===== src/rtl/seq_restoring_divider.sv =====
// Multi-cycle restoring divider, one quotient bit per clock.
// Define DIV_SIGNED_EN for two's-complement operands (unsigned otherwise).
module seq_restoring_divider #(
    parameter int WIDTH = 8,
    parameter int CNT_W = $clog2(WIDTH + 1)
) (
    input  logic             clk,
    input  logic             rst_n,
    input  logic             start,
    input  logic [WIDTH-1:0] dividend,
    input  logic [WIDTH-1:0] divisor,
    output logic             busy,
    output logic             done,
    output logic [WIDTH-1:0] quotient,
    output logic [WIDTH-1:0] remainder,
    output logic             div_by_zero
);

    typedef enum logic [1:0] {
        IDLE,
        CALC,
        FINISH
    } state_t;

    state_t           state_q, state_d;
    logic [CNT_W-1:0] count_q, count_d;
    logic [WIDTH-1:0] r_q, r_d;
    logic [WIDTH-1:0] sq_q, sq_d;
    logic [WIDTH-1:0] d_q, d_d;
    logic             dz_q, dz_d;
    logic             busy_q, busy_d;
    logic             done_q, done_d;
    logic             dbz_q, dbz_d;
    logic [WIDTH-1:0] quot_q, quot_d;
    logic [WIDTH-1:0] rem_q, rem_d;
`ifdef DIV_SIGNED_EN
    logic             negq_q, negq_d;
    logic             negr_q, negr_d;
`endif

    logic [WIDTH:0]   sub_a, sub_b, sub_t;
    logic             cy;
    logic             nonneg;
    logic [WIDTH-1:0] r_iter, q_iter;
    logic [WIDTH-1:0] quot_fin, rem_fin;
    logic [WIDTH-1:0] a_mag, b_mag;

    // Trial subtraction as an explicit ripple-carry add of ~{0,D} with carry-in 1
    always_comb begin
        sub_a = {r_q, sq_q[WIDTH-1]};
        sub_b = ~{1'b0, d_q};
        sub_t = '0;
        cy    = 1'b1;
        for (int i = 0; i <= WIDTH; i++) begin
            sub_t[i] = sub_a[i] ^ sub_b[i] ^ cy;
            cy       = (sub_a[i] & sub_b[i]) | (cy & (sub_a[i] ^ sub_b[i]));
        end
        nonneg = cy;
    end

    always_comb begin
        r_iter = nonneg ? sub_t[WIDTH-1:0]
                        : {r_q[WIDTH-2:0], sq_q[WIDTH-1]};
        q_iter = {sq_q[WIDTH-2:0], nonneg};
`ifdef DIV_SIGNED_EN
        a_mag    = dividend[WIDTH-1] ? (~dividend + 1'b1) : dividend;
        b_mag    = divisor[WIDTH-1] ? (~divisor + 1'b1) : divisor;
        quot_fin = negq_q ? (~q_iter + 1'b1) : q_iter;
        rem_fin  = negr_q ? (~r_iter + 1'b1) : r_iter;
`else
        a_mag    = dividend;
        b_mag    = divisor;
        quot_fin = q_iter;
        rem_fin  = r_iter;
`endif
    end

    always_comb begin
        state_d = state_q;
        count_d = count_q;
        r_d     = r_q;
        sq_d    = sq_q;
        d_d     = d_q;
        dz_d    = dz_q;
        busy_d  = busy_q;
        done_d  = 1'b0;
        dbz_d   = dbz_q;
        quot_d  = quot_q;
        rem_d   = rem_q;
`ifdef DIV_SIGNED_EN
        negq_d  = negq_q;
        negr_d  = negr_q;
`endif
        unique case (state_q)
            IDLE: begin
                if (start) begin
                    busy_d  = 1'b1;
                    dbz_d   = 1'b0;
                    quot_d  = '0;
                    rem_d   = '0;
                    r_d     = '0;
                    d_d     = b_mag;
                    count_d = CNT_W'(WIDTH);
`ifdef DIV_SIGNED_EN
                    negq_d  = dividend[WIDTH-1] ^ divisor[WIDTH-1];
                    negr_d  = dividend[WIDTH-1];
`endif
                    // Zero divisor keeps the raw dividend for the remainder
                    if (divisor == '0) begin
                        sq_d    = dividend;
                        dz_d    = 1'b1;
                        state_d = FINISH;
                    end else begin
                        sq_d    = a_mag;
                        dz_d    = 1'b0;
                        state_d = CALC;
                    end
                end
            end
            CALC: begin
                r_d     = r_iter;
                sq_d    = q_iter;
                count_d = count_q - 1'b1;
                if (count_q == CNT_W'(1)) begin
                    quot_d  = quot_fin;
                    rem_d   = rem_fin;
                    done_d  = 1'b1;
                    busy_d  = 1'b0;
                    state_d = FINISH;
                end
            end
            FINISH: begin
                if (dz_q) begin
                    dz_d   = 1'b0;
                    done_d = 1'b1;
                    dbz_d  = 1'b1;
                    busy_d = 1'b0;
                    quot_d = '1;
                    rem_d  = sq_q;
                end else begin
                    state_d = IDLE;
                end
            end
            default: state_d = IDLE;
        endcase
    end

    always_ff @(posedge clk) begin
        if (!rst_n) begin
            state_q <= IDLE;
            count_q <= '0;
            r_q     <= '0;
            sq_q    <= '0;
            d_q     <= '0;
            dz_q    <= 1'b0;
            busy_q  <= 1'b0;
            done_q  <= 1'b0;
            dbz_q   <= 1'b0;
            quot_q  <= '0;
            rem_q   <= '0;
`ifdef DIV_SIGNED_EN
            negq_q  <= 1'b0;
            negr_q  <= 1'b0;
`endif
        end else begin
            state_q <= state_d;
            count_q <= count_d;
            r_q     <= r_d;
            sq_q    <= sq_d;
            d_q     <= d_d;
            dz_q    <= dz_d;
            busy_q  <= busy_d;
            done_q  <= done_d;
            dbz_q   <= dbz_d;
            quot_q  <= quot_d;
            rem_q   <= rem_d;
`ifdef DIV_SIGNED_EN
            negq_q  <= negq_d;
            negr_q  <= negr_d;
`endif
        end
    end

    assign busy        = busy_q;
    assign done        = done_q;
    assign quotient    = quot_q;
    assign remainder   = rem_q;
    assign div_by_zero = dbz_q;

endmodule

===== config.mk =====
export PLATFORM = ihp-sg13g2
export DESIGN_NAME = seq_restoring_divider
export DESIGN_NICKNAME = d
export VERILOG_FILES = /design/src/rtl/seq_restoring_divider.sv
export SDC_FILE = /design/constraint.sdc
export NUM_CORES = 1
export LEC_CHECK = 0
export BUFFER_PORTS_ARGS = -buffer_cell sg13g2_buf_2
export CAP_MARGIN = 20
export CORE_MARGIN = 20
export CORE_UTILIZATION = 55
export CTS_CLUSTER_DIAMETER = 200
export DETAILED_ROUTE_END_ITERATION = 7
export PLACE_DENSITY = 0.78
export SLEW_MARGIN = 15
export SYNTH_ARGS = -nofsm -noshare
export SYNTH_HDL_FRONTEND = slang
export SYNTH_SLANG_ARGS = --single-unit

===== constraint.sdc =====
create_clock -name clk -period 1.6 [get_ports clk]
set_input_delay 0.08 -clock clk [delete_from_list [all_inputs] [get_ports clk]]
set_output_delay 0.08 -clock clk [all_outputs]
set_load 0.01 [all_outputs]

==> out/results.md, run 1 <==
• **run status** finished, final reports clean
• **Final Hold Violating Endpoints** 0
• **post-placement cell count** 469
• **starting utilization of the core area** 57.4%
• **Sink Count** 50
• **flop and latch count out of synthesis** 50
• **Synth Warn #** 1
• **Metal3 WL post-DR** 4440 um
• **final critical-path share of the clock period** 90.4%
• **Most used DFF post-synth** dfrbpq_1
• **Core Rows** 25
• **H-Tree Depth** 3
• **most area-hungry cell type in the Yosys netlist** dfrbpq_1
• **total grt overflow** 0
• **Die X** 138 um
• **Slew Limit Fails** 0
• **Post-Route Utilization** 67.7%
• **post-detailed-route count of antenna-violating nets** 0
• **clock insertion delay at the later pin of the skew report** 0.24 ns
• **critical path capture point type** flop
• **tap cells** 0
• **worst voltage drop across the vdd grid** 0.00426 V
• **Via density** 5.67
• **ratio of cells with drive above 1 in the final layout** 10.7%
• **Layout Nets** 501
• **antenna violations before repair** 0
• **Synth top area share** 46.3%
• **post-synthesis area per instance** 14.2 um^2
• **Worst Hold Class** in -> reg
• **total clock buffers created by CTS** 9
• **die area** 19100 um^2
• **Root Buffer** buf_4
• **largest net degree at the start of global routing** 9
• **DRC** 0
• **total iterations of the first detailed-routing run** 4
• **maximum fanout along the worst path** 5
• **Worst-Margin Slew** 0.338 ns
• **number of diodes added for antenna fixing** 0
• **RD Place Congestion** 0.504
• **Critical Path RT** 1.72 ns
• **DP HPWL** 8200 um
• **number of endpoints failing setup at the final stage** 0
• **synthesized area** 5290 um^2
• **Core Box Area** 9210 um^2
• **Worst Path Arrival** 1.56 ns
• **count of boundary I/O pins** 38
• **largest clock skew in the final design** 0.00759 ns
• **Clk pin slew, worst setup/hold paths** 0.05 ns
• **vias in the first global route** 2804
• **classification of the worst setup path** reg -> reg
• **unrepaired setup endpoints after global routing** no
• **average routed wire per standard cell** 21.0 um
• **post-route non-filler standard cell count** 486
• **setup slack after placement** 0.172 ns
• **overall die height** 138 um
• **leakage power figure** 207 nW
• **post-route setup TNS** 0 ns
• **DRT Wirelength** 10200 um
• **count of buffers inserted at the top-level ports** 37
• **upper clock frequency limit** 0.691 GHz
• **pins over their fanout limit** 0
• **final instance area** 6230 um^2
• **type of origin of the critical path** flop
• **worst slack on hold paths** 0.0232 ns
• **slew margin rel.** 86.5%
• **Metal2 wire length** 5440 um
• **Synth cell types** 32
• **global-route wire length before repair** 16800 um
• **vias** 2756
• **number of max-cap violations** 0
• **CTS tree** done
• **buffer levels on the longest clock path** 2
• **Starting DRT DRC Count** 182
• **Final Total Pwr** 2.93 mW
• **post-route worst setup slack** 0.153 ns
• **Overall Global Routing Usage** 7.62%
• **final worst path period need** 1.45 ns
• **signed area change from the synthesized netlist to the final layout** 17.9%
• **dominant cells by area after synthesis** dfrbpq_1, a21oi_1, nor2_1, o21ai_1, nand2_1
• **WL Metal4** 329 um
• **Cell Area, Placed** 6040 um^2
• **share of the yosys chip area belonging to registers** 46.3%
• **power density over the cells** 470 nW/um^2
• **Gate Count Post-Synth** 371
## what timing repair did
action | in CTS | in global routing
endpoints found under the hold margin | 0 | 1
setup buffers | 0 | 1
hold buffers | 0 | 1
endpoints found under the setup margin | 0 | 1
resized for setup | 0 | 0
## layout by cell type (no fill, tap or decap), types with 2 or more instances in the layout
master	instances
xnor2_1	4
o21ai_1	32
nor2b_1	10
mux2_1	5
nor2_1	51
nand2b_1	9
a22oi_1	10
nand3_1	8
nand3b_1	2
inv_1	30
or3_1	6
buf_2	38
and2_1	6
tiehi	50
nor3_1	21
a221oi_1	3
nor2b_2	2
nor4_1	4
dfrbpq_1	50
or2_1	4
buf_1	31
nand2_1	39
a21oi_1	48
or4_1	2
a21o_1	2
nand4_1	4
buf_4	10
## final timing paths
kind	to	startpoint	cells past startpoint	slack [ns]
worst max-delay path	remainder[5]	r_q[0]	8	0.15
worst min-delay path	d_q[3]	divisor[3]	3	0.02
worst max register to register	remainder[5]	r_q[0]	8	0.15
worst min register to register	div_by_zero	div_by_zero	2	0.31
## cell usage after synthesis, types with 3 or more instances
library cell  instances
a21oi_1              48
a221oi_1              3
a22oi_1              10
and2_1                6
buf_1                16
dfrbpq_1             50
inv_1                24
mux2_1                5
nand2_1              39
nand2b_1              9
nand3_1               8
nand4_1               4
nor2_1               51
nor2b_1              10
nor3_1               21
nor4_1                4
o21ai_1              32
or2_1                 4
or3_1                 6
xnor2_1               4
## per-layer routing
layer   GRT usage, %  vias to the layer above  part of all wire (%)
Metal5             0                        -                     0
Metal4        0.0977                        0                   3.2
Metal3          11.7                       72                    43
Metal2          19.7                     1206                    53
Metal1             -                     1478                     -
## flip-flops by register name, summed over array words and instances (netlist names)
register     count
state_q          2
dz_q             1
done             1
remainder        8
sq_q             8
d_q              8
r_q              8
busy             1
div_by_zero      1
count_q          4
quotient         8
## cells by family (layout without fill, tap and decap cells)
| group | count (synthesis) | count (layout) | share of synthesized area, % |
|---|---|---|---|
| AND/OR/NAND/NOR | 171 | 171 | 27.6 |
| AO/OA/AOI/OAI | 95 | 95 | 17.1 |
| flip-flops | 50 | 50 | 46.3 |
| buffers and inverters | 44 | 110 | 5.73 |
| XOR/XNOR | 5 | 5 | 1.37 |
| multiplexers | 5 | 5 | 1.72 |
| other | 1 | 50 | 0.137 |
## worst max-delay path: stages (launching register included)
cell and delay [ns]:
dfrbpq_1 0.22, nand2b_1 0.08, a221oi_1 0.20, o21ai_1 0.17, a221oi_1 0.18, nand3_1 0.11
buf_4 0.11, or4_1 0.20, nand3_1 0.05
## area by class of cell
cell class,count,area (um^2)
tie cells,50,363
multi-input cells,276,2530
inverters,24,131
clock inverters,6,32.7
flip-flops and latches,50,2450
clock buffers,9,131
fillers,488,2980
repair buffers,71,601
## power breakdown
group / internal [mW] / total [mW] / switching (mW)
clock: 0.219 / 0.501 / 0.282
combinational: 0.219 / 0.540 / 0.321
sequential: 1.83 / 1.89 / 0.0585
Note: power is estimated with default switching activity, not from simulation.
==> inputs of run 2 (changes only) <==
--- a/config.mk
+++ b/config.mk
@@ -7,11 +7,13 @@
 export LEC_CHECK = 0
 export BUFFER_PORTS_ARGS = -buffer_cell sg13g2_buf_2
 export CAP_MARGIN = 20
+export CELL_PAD_IN_SITES_DETAIL_PLACEMENT = 0
+export CELL_PAD_IN_SITES_GLOBAL_PLACEMENT = 1
 export CORE_MARGIN = 20
-export CORE_UTILIZATION = 55
+export CORE_UTILIZATION = 46
 export CTS_CLUSTER_DIAMETER = 200
 export DETAILED_ROUTE_END_ITERATION = 7
-export PLACE_DENSITY = 0.78
+export PLACE_DENSITY_LB_ADDON = 0.1
 export SLEW_MARGIN = 15
 export SYNTH_ARGS = -nofsm -noshare
 export SYNTH_HDL_FRONTEND = slang
==> out/results.md, run 2 (synthesis gave the netlist of run 1 again) <==
• **top layer in use** Metal4
• **top library cells by usage in the layout, fill and taps aside** nor2_1, dfrbpq_1, tiehi, a21oi_1
• **Starting DRT DRC Count** 159
• **leakage power figure** 305 nW
• **final worst path period need** 1.47 ns
• **Overall Global Routing Usage** 6.84%
• **die area** 21700 um^2
• **number of max-cap violations** 0
• **maximum fanout along the worst path** 8
• **fill cell total of the finished layout** 660
• **total clock buffers created by CTS** 9
• **Die X** 147 um
• **Final Total Pwr** 2.93 mW
• **number of endpoints failing setup at the final stage** 0
• **power density over the cells** 473 nW/um^2
• **total iterations of the first detailed-routing run** 4
• **total grt overflow** 0
• **type of origin of the critical path** flop
• **largest net degree at the start of global routing** 9
• **Critical Path RT** 1.70 ns
• **Core Rows** 27
• **Worst Hold Class** in -> reg
• **WL Metal4** 269 um
• **unrepaired setup endpoints after global routing** no
• **signed area change from the synthesized netlist to the final layout** 17.1%
• **count of buffers inserted at the top-level ports** 37
• **DP HPWL** 8590 um
• **Final Hold Violating Endpoints** 0
• **worst voltage drop across the vdd grid** 0.00377 V
• **number of diodes added for antenna fixing** 0
• **most frequent standard cell in the layout excluding fill and tap cells** nor2_1
• **post-route setup TNS** 0 ns
• **final instance area** 6190 um^2
• **starting utilization of the core area** 48.6%
• **DRT Wirelength** 10600 um
• **critical path capture point type** flop
• **vias in the first global route** 2791
• **Post CTS Setup Buffer Count** 0
• **Layout Nets** 497
• **Metal2 wire length** 5400 um
• **antenna violations before repair** 0
• **CTS tree** done
• **overall die height** 147 um
• **Cell Area, Placed** 6020 um^2
• **Root Buffer** buf_4
• **Clk pin slew, worst setup/hold paths** 0.05 ns
• **Worst-Margin Slew** 0.350 ns
• **post-detailed-route count of antenna-violating nets** 0
• **Metal3 WL post-DR** 4950 um
• **Slew Limit Fails** 0
• **Hold Buf Count CTS** 0
• **Via density** 5.56
• **classification of the worst setup path** reg -> reg
• **buffer levels on the longest clock path** 2
• **run status** finished, final reports clean
• **final critical-path share of the clock period** 91.6%
• **Core Box Area** 10900 um^2
• **slew margin rel.** 86.1%
• **count of cells resized by post-cts repair** 0
• **clock insertion delay at the later pin of the skew report** 0.23 ns
• **count of boundary I/O pins** 38
• **global-route wire length before repair** 16900 um
• **vias** 2679
• **Sink Count** 50
• **pins over their fanout limit** 0
• **tap cells** 0
• **ratio of cells with drive above 1 in the final layout** 10.8%
• **largest clock skew in the final design** 0.00803 ns
• **Worst Path Arrival** 1.57 ns
• **upper clock frequency limit** 0.683 GHz
• **average routed wire per standard cell** 22.0 um
• **H-Tree Depth** 3
• **DRC** 0
• **RD Place Congestion** 0.507
[run 2: worst paths after layout]
check	start	end	slack [ns]	cells past startpoint
max	sq_q[7]	remainder[4]	0.13	7
min reg2reg	quotient[2]	quotient[2]	0.32	2
min	divisor[0]	d_q[0]	0.03	3
max reg2reg	sq_q[7]	remainder[4]	0.13	7
[run 2: power by group]
group	switching (mW)	internal, mW
registers	0.0597	1.83
clock network	0.290	0.219
logic	0.316	0.210
[run 2: metrics by stage]
step / worst slack, ns / hold WS [ns] / std cells / utilization, %
floorplan: 0.253 / 0.182 / 420 / -
global placement: 0.197 / 0.259 / 467 / 55.4
detailed placement: 0.125 / 0.261 / 467 / 55.4
CTS: 0.109 / 0.0130 / 482 / 56.9
global route: 0.0233 / 0.0117 / 482 / 56.9
finish: 0.135 / 0.0256 / 482 / 56.9
[run 2: layout make-up]
cell class / instances / area (um^2) / share of cell area [%]
multi-input combinational: 276 / 2530 / 40.8
sequential: 50 / 2450 / 39.6
timing repair buffer: 67 / 557 / 9.00
tie: 50 / 363 / 5.86
clock buffer: 9 / 131 / 2.11
inverter: 24 / 131 / 2.11
clock inverter: 6 / 32.7 / 0.528
[run 2: worst max-delay path, stage by stage, from the launching register on]
cell and delay [ns]:
dfrbpq_1 0.27, nor2b_2 0.08, a221oi_1 0.21, o21ai_1 0.16
a21o_1 0.23, a22oi_1 0.13, mux2_1 0.19, a22oi_1 0.08
[run 2: metal layers]
metal / track usage [%] / vias to the layer above
Metal3: 11.2 / 41
Metal1: - / 1465
Metal4: 0 / 0
Metal2: 16.8 / 1173
Metal5: 0 / -
==> inputs of run 3 (changes only) <==
--- a/config.mk
+++ b/config.mk
@@ -10,7 +10,8 @@
 export CELL_PAD_IN_SITES_DETAIL_PLACEMENT = 0
 export CELL_PAD_IN_SITES_GLOBAL_PLACEMENT = 1
 export CORE_MARGIN = 20
-export CORE_UTILIZATION = 46
+export CORE_UTILIZATION = 47
+export CTS_BUF_LIST = sg13g2_buf_4
 export CTS_CLUSTER_DIAMETER = 200
 export DETAILED_ROUTE_END_ITERATION = 7
 export PLACE_DENSITY_LB_ADDON = 0.1
==> out/results.md, run 3 (synthesis gave the netlist of run 1 again) <==
• **Core Box Area** 10800 um^2
• **total grt overflow** 0
• **overall die height** 146 um
• **final worst path period need** 1.49 ns
• **maximum fanout along the worst path** 6
• **classification of the worst setup path** reg -> reg
• **DRC** 0
• **count of boundary I/O pins** 38
• **average routed wire per standard cell** 21.6 um
• **post-detailed-route count of antenna-violating nets** 0
• **fill cell total of the finished layout** 625
• **count of buffers inserted at the top-level ports** 37
• **WL Metal4** 173 um
• **final critical-path share of the clock period** 93.1%
• **leakage power figure** 304 nW
• **total iterations of the first detailed-routing run** 6
• **slew margin rel.** 83.8%
• **top library cells by usage in the layout, fill and taps aside** nor2_1, dfrbpq_1, tiehi, a21oi_1, nand2_1
• **Root Buffer** buf_4
• **largest clock skew in the final design** 0.00551 ns
• **DRT Wirelength** 10400 um
• **total clock buffers created by CTS** 9
• **die area** 21300 um^2
• **CTS tree** done
• **signed area change from the synthesized netlist to the final layout** 17.5%
• **vias** 2742
• **post-route setup TNS** 0 ns
• **Layout Nets** 499
• **Die X** 146 um
• **number of max-cap violations** 0
• **Final Total Pwr** 2.91 mW
• **count of cells resized by post-cts repair** 0
• **upper clock frequency limit** 0.671 GHz
• **type of origin of the critical path** flop
• **Sink Count** 50
• **H-Tree Depth** 3
• **Worst-Margin Slew** 0.405 ns
• **unrepaired setup endpoints after global routing** no
• **tap cells** 0
• **largest net degree at the start of global routing** 9
• **Post-Route Utilization** 57.6%
• **power density over the cells** 469 nW/um^2
• **Post CTS Setup Buffer Count** 0
• **Metal2 wire length** 5490 um
• **DP HPWL** 8430 um
• **ratio of cells with drive above 1 in the final layout** 10.5%
• **Metal3 WL post-DR** 4780 um
• **Critical Path RT** 1.70 ns
• **clock insertion delay at the later pin of the skew report** 0.23 ns
• **Starting DRT DRC Count** 151
• **global-route wire length before repair** 17100 um
• **number of endpoints failing setup at the final stage** 0
• **most frequent standard cell in the layout excluding fill and tap cells** nor2_1
• **RD Place Congestion** 0.506
• **Final Hold Violating Endpoints** 0
• **antenna violations before repair** 0
• **number of diodes added for antenna fixing** 0
• **buffer levels on the longest clock path** 2
• **run status** finished, final reports clean
• **vias in the first global route** 2844
• **critical path capture point type** flop
• **Slew Limit Fails** 0
• **worst voltage drop across the vdd grid** 0.00494 V
• **Core Rows** 27
• **Via density** 5.67
• **starting utilization of the core area** 49.0%
• **Overall Global Routing Usage** 6.96%
• **Worst Path Arrival** 1.59 ns
• **Clk pin slew, worst setup/hold paths** 0.05 ns
• **Worst Hold Class** in -> reg
• **pins over their fanout limit** 0
-- run 3: changes by cell type in the layout (fill, tap and decap cells not counted), sizes merged --
cell	change
buf	+1
dlygate4sd3	+1
-- run 3: through the flow --
step                      cells  setup WS, ns  hold slack, ns  instance area (um^2)
after floorplan             420         0.253           0.182                  5640
after global placement      468         0.194           0.259                  6030
after detailed placement    468         0.137           0.262                  6030
after CTS                   483         0.114         0.00700                  6190
after global routing        484       0.00572         0.00251                  6210
final                       484         0.110          0.0210                  6210
-- run 3: routing by layer --
layer / part of all wire, % / up-vias / GRT usage (%)
Metal1: - / 1475 / -
Metal2: 53 / 1225 / 17.3
Metal3: 46 / 42 / 11.2
Metal4: 1.7 / 0 / 0
Metal5: 0 / - / 0
-- run 3: repair_timing --
action	CTS	global route
hold buffers	0	1
endpoints found under the setup margin	0	0
endpoints found under the hold margin	0	1
-- run 3: report_power, final --
| group | internal [mW] | total, mW | switching, mW |
|---|---|---|---|
| logic | 0.211 | 0.525 | 0.313 |
| clock network | 0.219 | 0.495 | 0.276 |
| registers | 1.83 | 1.89 | 0.0598 |
-- run 3: area by class of cell --
type,count,area [um^2],share of cell area (%)
tie cells,50,363,5.84
clock inverters,6,32.7,0.526
clock buffers,9,131,2.10
repair buffers,69,579,9.32
inverters,24,131,2.10
flip-flops and latches,50,2450,39.4
multi-input cells,276,2530,40.7
-- run 3: path summary, 6_finish.rpt --
check	startpoint	to	slack (ns)	cells after the start
hold / removal	divisor[1]	d_q[1]	0.02	3
hold reg to reg	busy	busy	0.32	2
setup / recovery	d_q[1]	remainder[4]	0.11	8
setup reg to reg	d_q[1]	remainder[4]	0.11	8
-- run 3: worst max-delay path, stage by stage, from the launching register on --
cell and delay [ns]:
dfrbpq_1 0.21, nand2b_1 0.11, a221oi_1 0.20, o21ai_1 0.19, buf_1 0.16, a21o_1 0.12
a22oi_1 0.10, mux2_1 0.19, a22oi_1 0.08
